<file path="src/rtl/ddr3_avl_arbiter.sv">
// ddr3_avl_arbiter: shares one DDR3 Avalon-MM port between a burst-read
// requester and a multi-beat write requester. Whole bursts are granted; the
// bus is held for the full length of a write burst. Reads win ties.
// Optional starvation guard: define DDR3_ARB_STARVE_GUARD_EN to bound the
// number of consecutive read grants made while a write is waiting.
module ddr3_avl_arbiter #(
  parameter int ADDR_W          = 26,
  parameter int DATA_W          = 128,
  parameter int RD_STARVE_LIMIT = 8
) (
  input  logic                ddr3_clk,
  input  logic                reset_n,
  input  logic                rd_req,
  input  logic [ADDR_W-1:0]   rd_addr,
  input  logic [2:0]          rd_size,
  output logic                rd_ack,
  input  logic                wr_req,
  input  logic [ADDR_W-1:0]   wr_addr,
  input  logic [2:0]          wr_size,
  input  logic [DATA_W-1:0]   wr_data,
  input  logic [DATA_W/8-1:0] wr_be,
  output logic                wr_ack,
  input  logic                ddr3_avl_ready,
  output logic                ddr3_avl_burstbegin,
  output logic [2:0]          ddr3_avl_size,
  output logic [ADDR_W-1:0]   ddr3_avl_addr,
  output logic                ddr3_avl_read_req,
  output logic                ddr3_avl_write_req,
  output logic [DATA_W-1:0]   ddr3_avl_wdata,
  output logic [DATA_W/8-1:0] ddr3_avl_be,
  output logic                wr_busy
);

  typedef enum logic [1:0] {IDLE, RD_CMD, WR_BURST} state_t;

  state_t            state;
  logic [ADDR_W-1:0] burst_addr;
  logic [2:0]        burst_size;
  logic [2:0]        beat_cnt;
  logic              burstbegin;
  logic              read_req;
  logic              write_req;

  logic              guard_fire;
  logic              grant_rd;
  logic              grant_wr;
  logic [2:0]        rd_len;
  logic [2:0]        wr_len;

  // A zero-length request is a single-beat burst.
  assign rd_len = (rd_size == 3'd0) ? 3'd1 : rd_size;
  assign wr_len = (wr_size == 3'd0) ? 3'd1 : wr_size;

  // Reads win unless a waiting write has been passed over too many times.
  assign grant_rd = rd_req && !(wr_req && guard_fire);
  assign grant_wr = wr_req && !grant_rd;

`ifdef DDR3_ARB_STARVE_GUARD_EN
  logic [7:0] starve_cnt;

  assign guard_fire = (starve_cnt >= 8'(RD_STARVE_LIMIT));

  // Count read grants that bypass a pending write; a write grant clears it.
  always_ff @(posedge ddr3_clk) begin
    if (!reset_n) begin
      starve_cnt <= 8'd0;
    end else if (state == IDLE) begin
      if (grant_wr) begin
        starve_cnt <= 8'd0;
      end else if (grant_rd && wr_req && (starve_cnt != 8'hFF)) begin
        starve_cnt <= starve_cnt + 8'd1;
      end
    end
  end
`else
  // Strict read priority: the guard never fires and the limit has no effect.
  assign guard_fire = 1'b0 && (RD_STARVE_LIMIT != 0);
`endif

  // Arbitration and burst sequencing; every Avalon command output is registered.
  always_ff @(posedge ddr3_clk) begin
    if (!reset_n) begin
      state      <= IDLE;
      burst_addr <= '0;
      burst_size <= 3'd0;
      beat_cnt   <= 3'd0;
      burstbegin <= 1'b0;
      read_req   <= 1'b0;
      write_req  <= 1'b0;
    end else begin
      burstbegin <= 1'b0;
      case (state)
        IDLE: begin
          if (grant_rd) begin
            state      <= RD_CMD;
            burst_addr <= rd_addr;
            burst_size <= rd_len;
            beat_cnt   <= rd_len;
            read_req   <= 1'b1;
            burstbegin <= 1'b1;
          end else if (grant_wr) begin
            state      <= WR_BURST;
            burst_addr <= wr_addr;
            burst_size <= wr_len;
            beat_cnt   <= wr_len;
            write_req  <= 1'b1;
            burstbegin <= 1'b1;
          end
        end
        RD_CMD: begin
          if (ddr3_avl_ready) begin
            state      <= IDLE;
            read_req   <= 1'b0;
            burst_addr <= '0;
            burst_size <= 3'd0;
            beat_cnt   <= 3'd0;
          end
        end
        WR_BURST: begin
          if (ddr3_avl_ready) begin
            if (beat_cnt == 3'd1) begin
              state      <= IDLE;
              write_req  <= 1'b0;
              burst_addr <= '0;
              burst_size <= 3'd0;
              beat_cnt   <= 3'd0;
            end else begin
              beat_cnt <= beat_cnt - 3'd1;
            end
          end
        end
        default: state <= IDLE;
      endcase
    end
  end

  assign ddr3_avl_burstbegin = burstbegin;
  assign ddr3_avl_size       = burst_size;
  assign ddr3_avl_addr       = burst_addr;
  assign ddr3_avl_read_req   = read_req;
  assign ddr3_avl_write_req  = write_req;
  assign wr_busy             = (state == WR_BURST);

  // Acks follow the controller's ready directly; write data passes straight
  // through while a write burst owns the bus and is held at zero otherwise.
  assign rd_ack         = (state == RD_CMD) && ddr3_avl_ready;
  assign wr_ack         = (state == WR_BURST) && ddr3_avl_ready;
  assign ddr3_avl_wdata = (state == WR_BURST) ? wr_data : '0;
  assign ddr3_avl_be    = (state == WR_BURST) ? wr_be : '0;

endmodule

</file>
<file path="config.mk">
export PLATFORM = ihp-sg13g2
export DESIGN_NAME = ddr3_avl_arbiter
export DESIGN_NICKNAME = d
export VERILOG_FILES = /design/src/rtl/ddr3_avl_arbiter.sv
export SDC_FILE = /design/constraint.sdc
export NUM_CORES = 1
export LEC_CHECK = 0
export BUFFER_PORTS_ARGS = -buffer_cell sg13g2_buf_2
export CAP_MARGIN = 20
export CORE_UTILIZATION = 33
export CTS_BUF_LIST = sg13g2_buf_16
export CTS_CLUSTER_DIAMETER = 120
export DETAILED_ROUTE_END_ITERATION = 12
export PLACE_DENSITY = 0.87
export SYNTH_ARGS = -nofsm -noshare
export SYNTH_HDL_FRONTEND = slang
export SYNTH_SLANG_ARGS = --single-unit
</file>
<file path="constraint.sdc">
create_clock -name ddr3_clk -period 1 [get_ports ddr3_clk]
set_input_delay 0.15 -clock ddr3_clk [delete_from_list [all_inputs] [get_ports ddr3_clk]]
set_output_delay 0.15 -clock ddr3_clk [all_outputs]
set_load 0.02 [all_outputs]
</file>
## Yosys cells after proc, flatten, opt, wreduce, memory -nomap -nowiden

Cells that the tools add are included.

| word-level totals | value |
|---|---|
| output and inout bits | 179 |
| bits in registers | 37 |
| logic and storage cells | 69 |

| operators by class | value |
|---|---|
| multiplexer cells | 35 |
| add/sub/neg operators | 1 |
| reduce and logical (&&, ||, !) cells | 16 |
| equal/unequal tests | 10 |

Operators by type and width:

| cell | count |
|---|---|
| $mux 26 | 5 |
| $mux 128 | 1 |
| $pmux 26 s3 | 1 |
| $mux 3 | 9 |
| $pmux 3 s3 | 2 |
| $mux 16 | 1 |
| $mux 2 | 5 |
| $ne 2x2->1 const B | 5 |
| $reduce_and 5->1 | 2 |
| $mux 1 | 8 |
| $reduce_and 4->1 | 2 |
| $logic_not 3->1 | 2 |
| $pmux 2 s3 | 1 |
| $pmux 1 s2 | 2 |
| $reduce_bool 2->1 | 2 |
| $eq 3x1->1 const B | 1 |
| $logic_and 1x1->1 | 3 |
| $ne 3x3->1 const B | 1 |
| $reduce_and 3->1 | 1 |
| $reduce_bool 3->1 | 1 |
| $sub 3x1->3 const B | 1 |
| $eq 2x1->1 const B | 1 |
| $eq 2x2->1 const B | 1 |
| $logic_not 2->1 | 1 |
| other kinds (3) | 3 |

## Depth between registers and ports, before layout

Gate-level depths: netlist (run 1).

| logic depth | value |
|---|---|
| depth after elaboration | 5 |
| depth in mapped cells | 7 |
| mapped depth without buffers | 6 |

## Worst setup path before layout (run 1)

Ideal clock, no wire load.

| path | value |
|---|---|
| kind | flip-flop to output port |
| start point | register state[1] |
| end point | output ddr3_avl_be[10] |
| cell stages (with the launch flop) | 6 |
| arrival | 0.906 ns |
| setup slack | -0.056 ns |
| data required time | 0.850 ns |
| cells stage by stage | dfrbpq_1 > buf_8 > nor2b_1 > buf_1 > buf_1 > and2_1 |

| between the ends | value |
|---|---|
| word-level cells in the longest chain between the ends | 2 |

Ends and longest elaborated chain:

| element | line | RTL |
|---|---|---|
| from (decl) | 36 | `state_t state;` |
| from (signal assigned) | 83 | `state <= IDLE;` |
| from (signal assigned) | 95 | `state <= RD_CMD;` |
| from (signal assigned) | 102 | `state <= WR_BURST;` |
| $eq 2x2->1 | -- |  |
| via wr_busy | 31 | `output logic wr_busy` |
| $mux 16 | 149 | `assign ddr3_avl_be = (state == WR_BURST) ? wr_be : '0;` |
| to (decl) | 30 | `output logic [DATA_W/8-1:0] ddr3_avl_be,` |

The timed path passes the listed nets, and every way through them passes these cells.

## Worst setup path in the final report (run 1)

| path | value |
|---|---|
| start point | register state[0] |
| end point | register burst_size[1] (netlist: ddr3_avl_size[1]) |

| between the ends | value |
|---|---|
| word-level cells in the longest chain between the ends | 3 |
| elaborated cells between the ends (all ways) | 10 |
| those cells by class | eq/ne: 6; mux: 1; reduce/logical: 3 |

Ends and longest elaborated chain:

| element | line | RTL |
|---|---|---|
| $eq 2x2->1 (tied with other cells) | 92 | `case (state)` |
| $ne 2x1->1 (no source line) (tied with other cells) | -- |  |
| $reduce_and 5->1 (no source line) | -- |  |
| to (signal assigned) | 97 | `burst_size <= rd_len;` |
| to (signal assigned) | 104 | `burst_size <= wr_len;` |
| to (decl) | 38 | `logic [2:0] burst_size;` |

Several ways; a longest one is shown, not always the timed one.
A chain may end at the register's enable or synchronous reset.

==> results of run 1 <==
-- placed cells by master, fill, tap and decap left out, types with 2 or more instances in the layout --
cell type,n
nor2_2,2
nand2_1,35
and2_1,77
nor3_1,3
nand2b_1,6
tiehi,37
inv_1,5
buf_2,256
nor2b_2,3
or2_1,2
buf_1,43
a21o_1,2
buf_16,32
and2_2,69
mux2_1,26
nor2b_1,3
a21oi_2,2
a21oi_1,10
buf_8,164
dfrbpq_1,35
o21ai_1,33
nor2_1,8
dfrbpq_2,2
nand3_1,28
-- sequential cells by signal (all words and copies together), names as in the netlist --
name and count:
beat_cnt 3, ddr3_avl_addr 26, ddr3_avl_burstbegin 1, ddr3_avl_read_req 1, ddr3_avl_size 3, ddr3_avl_write_req 1
state 2
-- cells in the mapped netlist (all sizes together) --
cell	n	area [sq um]
a21o	2	25.4
a21oi	12	109
a221oi	1	14.5
a22oi	1	10.8
and2	146	1320
buf	33	441
dfrbpq	37	1810
inv	3	21.8
mux2	26	472
nand2	36	261
nand2b	7	68.9
nand3	28	254
nor2	10	76.2
nor2b	6	54.4
nor3	4	43.5
nor4	1	21.8
o21ai	33	299
or2	3	29.0
tiehi	1	7.26
xor2	1	14.5
-- timing repair --
item / in CTS / in global routing
endpoints found under the setup margin: 178 / 179
pin swaps: 125 / 26
setup buffers: 6 / 8
resized for setup: 225 / 101
-- power by group through the flow --
stage                     registers (uW)  clock network (uW)  logic [uW]
final                               2260                1830        2380
after detailed placement            2260                   0        1500
after global routing                2270                1910        2480
after global placement              2260                   0        1480
after CTS                           2250                1840        2050
after floorplan                     2320                   0         690
-- layer usage --
| metal | track usage (%) | vias to the layer above | wire length [um] | part of all wire, % |
|---|---|---|---|---|
| Metal3 | 23.9 | 446 | 15300 | 41 |
| Metal5 | 0 | - | 125 | 0.34 |
| Metal2 | 40.2 | 2507 | 17300 | 47 |
| Metal4 | 3.68 | 14 | 4380 | 12 |
| Metal1 | - | 2266 | - | - |
-- per-stage QoR --
stage	setup WS, ns	setup TNS [ns]	cells	area [sq um]	utilization (%)
finish	-0.207	-26.92	893	13300	84.0
global route	-0.268	-35.41	893	13300	84.0
CTS	-0.122	-15.73	886	12600	79.1
detailed placement	-0.124	-9.93	869	9610	60.6
global placement	-0.0737	-5.61	869	9610	60.6
floorplan	-0.0487	-1.07	427	5620	-
-- worst reg2reg max path: cells and delay by family (launching register included) --
family,cells,stage delay (ns)
AND/OR/NAND/NOR,3,0.41
buffers and inverters,3,0.33
flip-flops,1,0.23
AO/OA/AOI/OAI,1,0.10
-- layout make-up --
cell class,count,area share [%]
Clock inverter,3,0.123
Multi-Input combinational cell,317,24.3
Tie cell,37,2.02
Clock buffer,9,3.06
Inverter,3,0.163
Timing Repair Buffer,487,56.7
Sequential cell,37,13.6
-- how the worst min path moves through the flow --
stage	endpoint	slack [ns]	depth (start not counted)
after floorplan	state[0]$_SDFFE_PN0P_	0.29	3
after global placement	ddr3_avl_write_req$_SDFFE_PN0P_	0.27	2
after detailed placement	ddr3_avl_addr[7]$_SDFFE_PN0P_	0.28	2
after CTS	ddr3_avl_addr[25]$_SDFFE_PN0P_	0.27	4
after global routing	ddr3_avl_addr[21]$_SDFFE_PN0P_	0.27	4
final	ddr3_avl_addr[2]$_SDFFE_PN0P_	0.28	4
-- kinds of logic (layout without fill, tap and decap cells) --
family                 Yosys count  count (layout)
AO/OA/AOI/OAI                   49              49
XOR/XNOR                         1               1
buffers and inverters           36             502
flip-flops                      37              37
multiplexers                    26              26
other                            1              37
AND/OR/NAND/NOR                241             241
==> flow_summary.yaml, run 1 <==
die:
  boundaryPins: 386
  start_util_pct: 33.8
  die_x_um: 162
  tapCellCount: 0
  dieArea_sq_um: 26400
  core_sq_um: 15900
  die-height_um: 162
  row_count: 33
logic_synthesis:
  synth.area.mux_share_pct: 8.80
  postSynthAreaPerCell_sq_um: 13.7
  synth_comb_area_leader: "simple AND/OR/NAND/NOR gates"
  synth_compound_area_share_pct: 8.56
  synthXorXnorAreaFrac_pct: 0.271
  synth_cell_types: 29
  synth_warnings: 1
  syn-cell-area_sq_um: 5360
  synthSimpleGateAreaFrac_pct: 39.8
  syn_inst: 391
  ys_ff_latch: 37
  yosysSeqAreaShare_pct: 33.8
route:
  ant_nets: 0
  via_count: 5233
  wl_um: 37100
  drt_first_pass_iters: 5
  detail_route.iter0.violations: 500
  post_drt_wl_per_cell_um: 41.5
  post-route-drc-count: 0
  vias_per_cell: 5.86
global_routing:
  overflow: 0
  grt_pass1_vias: 4710
  grt_pass1_wl_um: 44600
  antenna_found_initial: 0
  track_usage_pct: 16.4
  grt_max_degree: 9
placed_design:
  hpwl_um: 23200
  finalWeightedCongestion: 0.739
  numPortBuffers: 385
power:
  p_int_uw: 4890
  finalPower_uw: 6470
  peakVddDrop_mv: 6.99
  switching_share_pct: 24.5
  p_per_area_nw_per_um2: 486
  leakagePower_uw: 0.398
  p_sw_uw: 1590
  p_clk_share_pct: 28.3
  seqPwrFrac_pct: 34.9
  comb_power_share_pct: 36.8
worst_setup_path:
  slowest_stage: "dfrbpq_2"
  crit_cells: 7
  reg2reg_depth: 7
  r2r_setup_slack_ns: -0.21
  cp-end-kind: "register"
  critPathLaunch: "state[0]$_SDFFE_PN0P_"
  timing.rr.end: "ddr3_avl_size[1]$_SDFFE_PN0P_"
  crit_buf_inv: 3
  r2r_start: "state[0]$_SDFFE_PN0P_"
  worst-endpoint-required_ns: 1.02
  path_delay_family: "simple AND/OR/NAND/NOR gates"
  cp_cell_sequence: "buf_1 -> nor4_2 -> nor3_2 -> buf_8 -> buf_16 -> nand2b_1 -> a21oi_1"
  worstSetupPathType: "reg2reg"
  start_kind: "register"
  cp-endpoint: "ddr3_avl_size[1]$_SDFFE_PN0P_"
  slowest_delay_ns: 0.23
  critPathMaxFanout: 8
  cp.arrival_ns: 1.23
cts:
  clk-insertion-delay-late_ns: 0.16
  clkSinkCount: 37
  h-tree-depth: 3
  clkTransAtPathRegs_ns: 0.02
  cts_buffer_depth: 2
  cts_root_buf: "buf_16"
  cts_hold_buf: 0
  numCtsBuffers: 9
  cts_tree: "built"
sta:
  max_slew.worst_pin.slew_ns: 0.206
  max_freq_ghz: 0.829
  setup_slack_ns: -0.207
  min_period_ns: 1.21
  hold_viol_final: 0
  finClkSkew_ns: 0.00219
  final-setup-viol-count: 178
  fin_crit_sh_pct: 121
  max_slew_margin_pct: 91.8
  slew_viol_final: 0
  grt_setup_unrepaired: "yes"
  holdWs_ns: 0.280
  drv_fanout: 0
finish:
  regArea_sq_um: 1820
  fill_cells: 475
  area_delta_synth_final_pct: 149
  nets: 1099
  drive_gt1_share_pct: 60.1
  num_antenna_cells: 0
  multiInputGateArea_sq_um: 3230
worst_hold_path:
  hp-class: "in2reg"
  hold_path.startpoint: "wr_addr[2]"
outcome:
  violations: "setup timing"
  status: "complete, but fails checks"
run:
  maxCapViolations: 0
(Power assumes the default switching activity.)
==> run 2: changes to the inputs <==
==> constraint.sdc (replaced) <==
create_clock -name ddr3_clk -period 1 [get_ports ddr3_clk]
set_input_delay 0.15 -clock ddr3_clk [delete_from_list [all_inputs] [get_ports ddr3_clk]]
set_output_delay 0.15 -clock ddr3_clk [all_outputs]
set_load 0.1 [all_outputs]
==> flow_summary.yaml, run 2 <==
cts:
  h-tree-depth: 3
  numCtsBuffers: 9
  ctsResizeCount: 100
  cts_buffer_depth: 2
  clkSinkCount: 37
  cts_hold_buf: 0
  post-cts-setup-buffer-count: 21
  cts_root_buf: "buf_16"
die:
  die_x_um: 162
  die-height_um: 162
  row_count: 33
  start_util_pct: 33.8
  boundaryPins: 386
logic_synthesis:
  syn-cell-area_sq_um: 5360
  synth_top_flop_cell: "dfrbpq_1"
  synth_top_area_cell: "dfrbpq_1"
  ys_ff_latch: 37
  synth_top_area_share_pct: 33.8
  syn_inst: 391
  yosysSeqAreaShare_pct: 33.8
  ys_top_cells_by_count: "and2_1, dfrbpq_1, nand2_1"
  synthTopCellsByArea: "dfrbpq_1, and2_1, mux2_1, o21ai_1, nand2_1"
  postSynthAreaPerCell_sq_um: 13.7
  synth_cell_types: 29
  synth_warnings: 1
  synth_most_common_cell: "and2_1"
placed_design:
  hpwl_um: 37300
  numPortBuffers: 385
  finalWeightedCongestion: 0.762
outcome:
  stop_error: "[ERROR DPL-0038] Utilization greater than 100%, impossible to legalize"
  status: "stopped before the end"
  lastStage: "clock tree synthesis"
## run 2: cell families after synthesis
group           share of synthesized area (%)
compound gates                           8.56
mux                                      8.80
other cells                             0.135
simple gates                             39.8
flops                                    33.8
buf+inv                                  8.63
xor+xnor                                0.271
## run 2: through the flow
step	utilization (%)	setup TNS, ns	std cells	setup WS, ns	cell area (sq um)
after detailed placement	95.6	-14.72	862	-0.422	15200
after global placement	95.5	-2.56	860	-0.0738	15100
after floorplan	-	-9.91	427	-0.111	5980
==> run 3: changes to the inputs <==
--- a/config.mk
+++ b/config.mk
@@ -7,11 +7,9 @@
 export LEC_CHECK = 0
 export BUFFER_PORTS_ARGS = -buffer_cell sg13g2_buf_2
 export CAP_MARGIN = 20
-export CORE_UTILIZATION = 33
-export CTS_BUF_LIST = sg13g2_buf_16
-export CTS_CLUSTER_DIAMETER = 120
+export CORE_UTILIZATION = 37
 export DETAILED_ROUTE_END_ITERATION = 12
-export PLACE_DENSITY = 0.87
+export PLACE_DENSITY_LB_ADDON = 0.15
 export SYNTH_ARGS = -nofsm -noshare
 export SYNTH_HDL_FRONTEND = slang
 export SYNTH_SLANG_ARGS = --single-unit
==> constraint.sdc (replaced) <==
create_clock -name ddr3_clk -period 1.3 [get_ports ddr3_clk]
set_input_delay 0.195 -clock ddr3_clk [delete_from_list [all_inputs] [get_ports ddr3_clk]]
set_output_delay 0.195 -clock ddr3_clk [all_outputs]
set_load 0.1 [all_outputs]
==> flow_summary.yaml, run 3 <==
placed_design:
  dp.cells: 845
  hpwl_um: 31200
  numPortBuffers: 385
  finalWeightedCongestion: 0.586
cts:
  h-tree-depth: 3
  numCtsBuffers: 9
  cts_buffer_depth: 2
  cts_hold_buf: 0
  clkSinkCount: 37
  cts_root_buf: "buf_4"
  ctsResizeCount: 161
  post-cts-setup-buffer-count: 5
logic_synthesis:
  syn-cell-area_sq_um: 5360
  ys_ff_latch: 37
  postSynthAreaPerCell_sq_um: 13.7
  synth_most_common_cell: "and2_1"
  syn_inst: 391
  synth_warnings: 1
  synth_top_area_share_pct: 33.8
  synth_top_area_cell: "dfrbpq_1"
  yosysSeqAreaShare_pct: 33.8
  synth_top_flop_cell: "dfrbpq_1"
  ys_top_cells_by_count: "and2_1, dfrbpq_1, nand2_1"
  synthTopCellsByArea: "dfrbpq_1, and2_1, mux2_1, o21ai_1, nand2_1"
  synth_cell_types: 29
outcome:
  status: "stopped before the end"
  stop_error: "[ERROR DPL-0038] Utilization greater than 100%, impossible to legalize"
  lastStage: "clock tree synthesis"
die:
  row_count: 31
  boundaryPins: 386
  start_util_pct: 38.1
  die-height_um: 155
  die_x_um: 155
## run 3: kinds of logic after synthesis
group                     Yosys count  share of synthesized area [%]
and+or+nand+nor                   241                           39.8
AOI/OAI and AO/OA                  49                           8.56
muxes                              26                           8.80
DFF                                37                           33.8
buffers and inverters              36                           8.63
xor gates and xnor gates            1                          0.271
other                               1                          0.135
## run 3: through the flow
stage / utilization [%] / hold WS [ns] / instance area (sq um) / setup WS [ns]
after floorplan: - / 0.297 / 5650 / 0.0359
after global placement: 97.5 / 0.276 / 13700 / 0.137
after detailed placement: 97.5 / 0.283 / 13700 / -0.0365
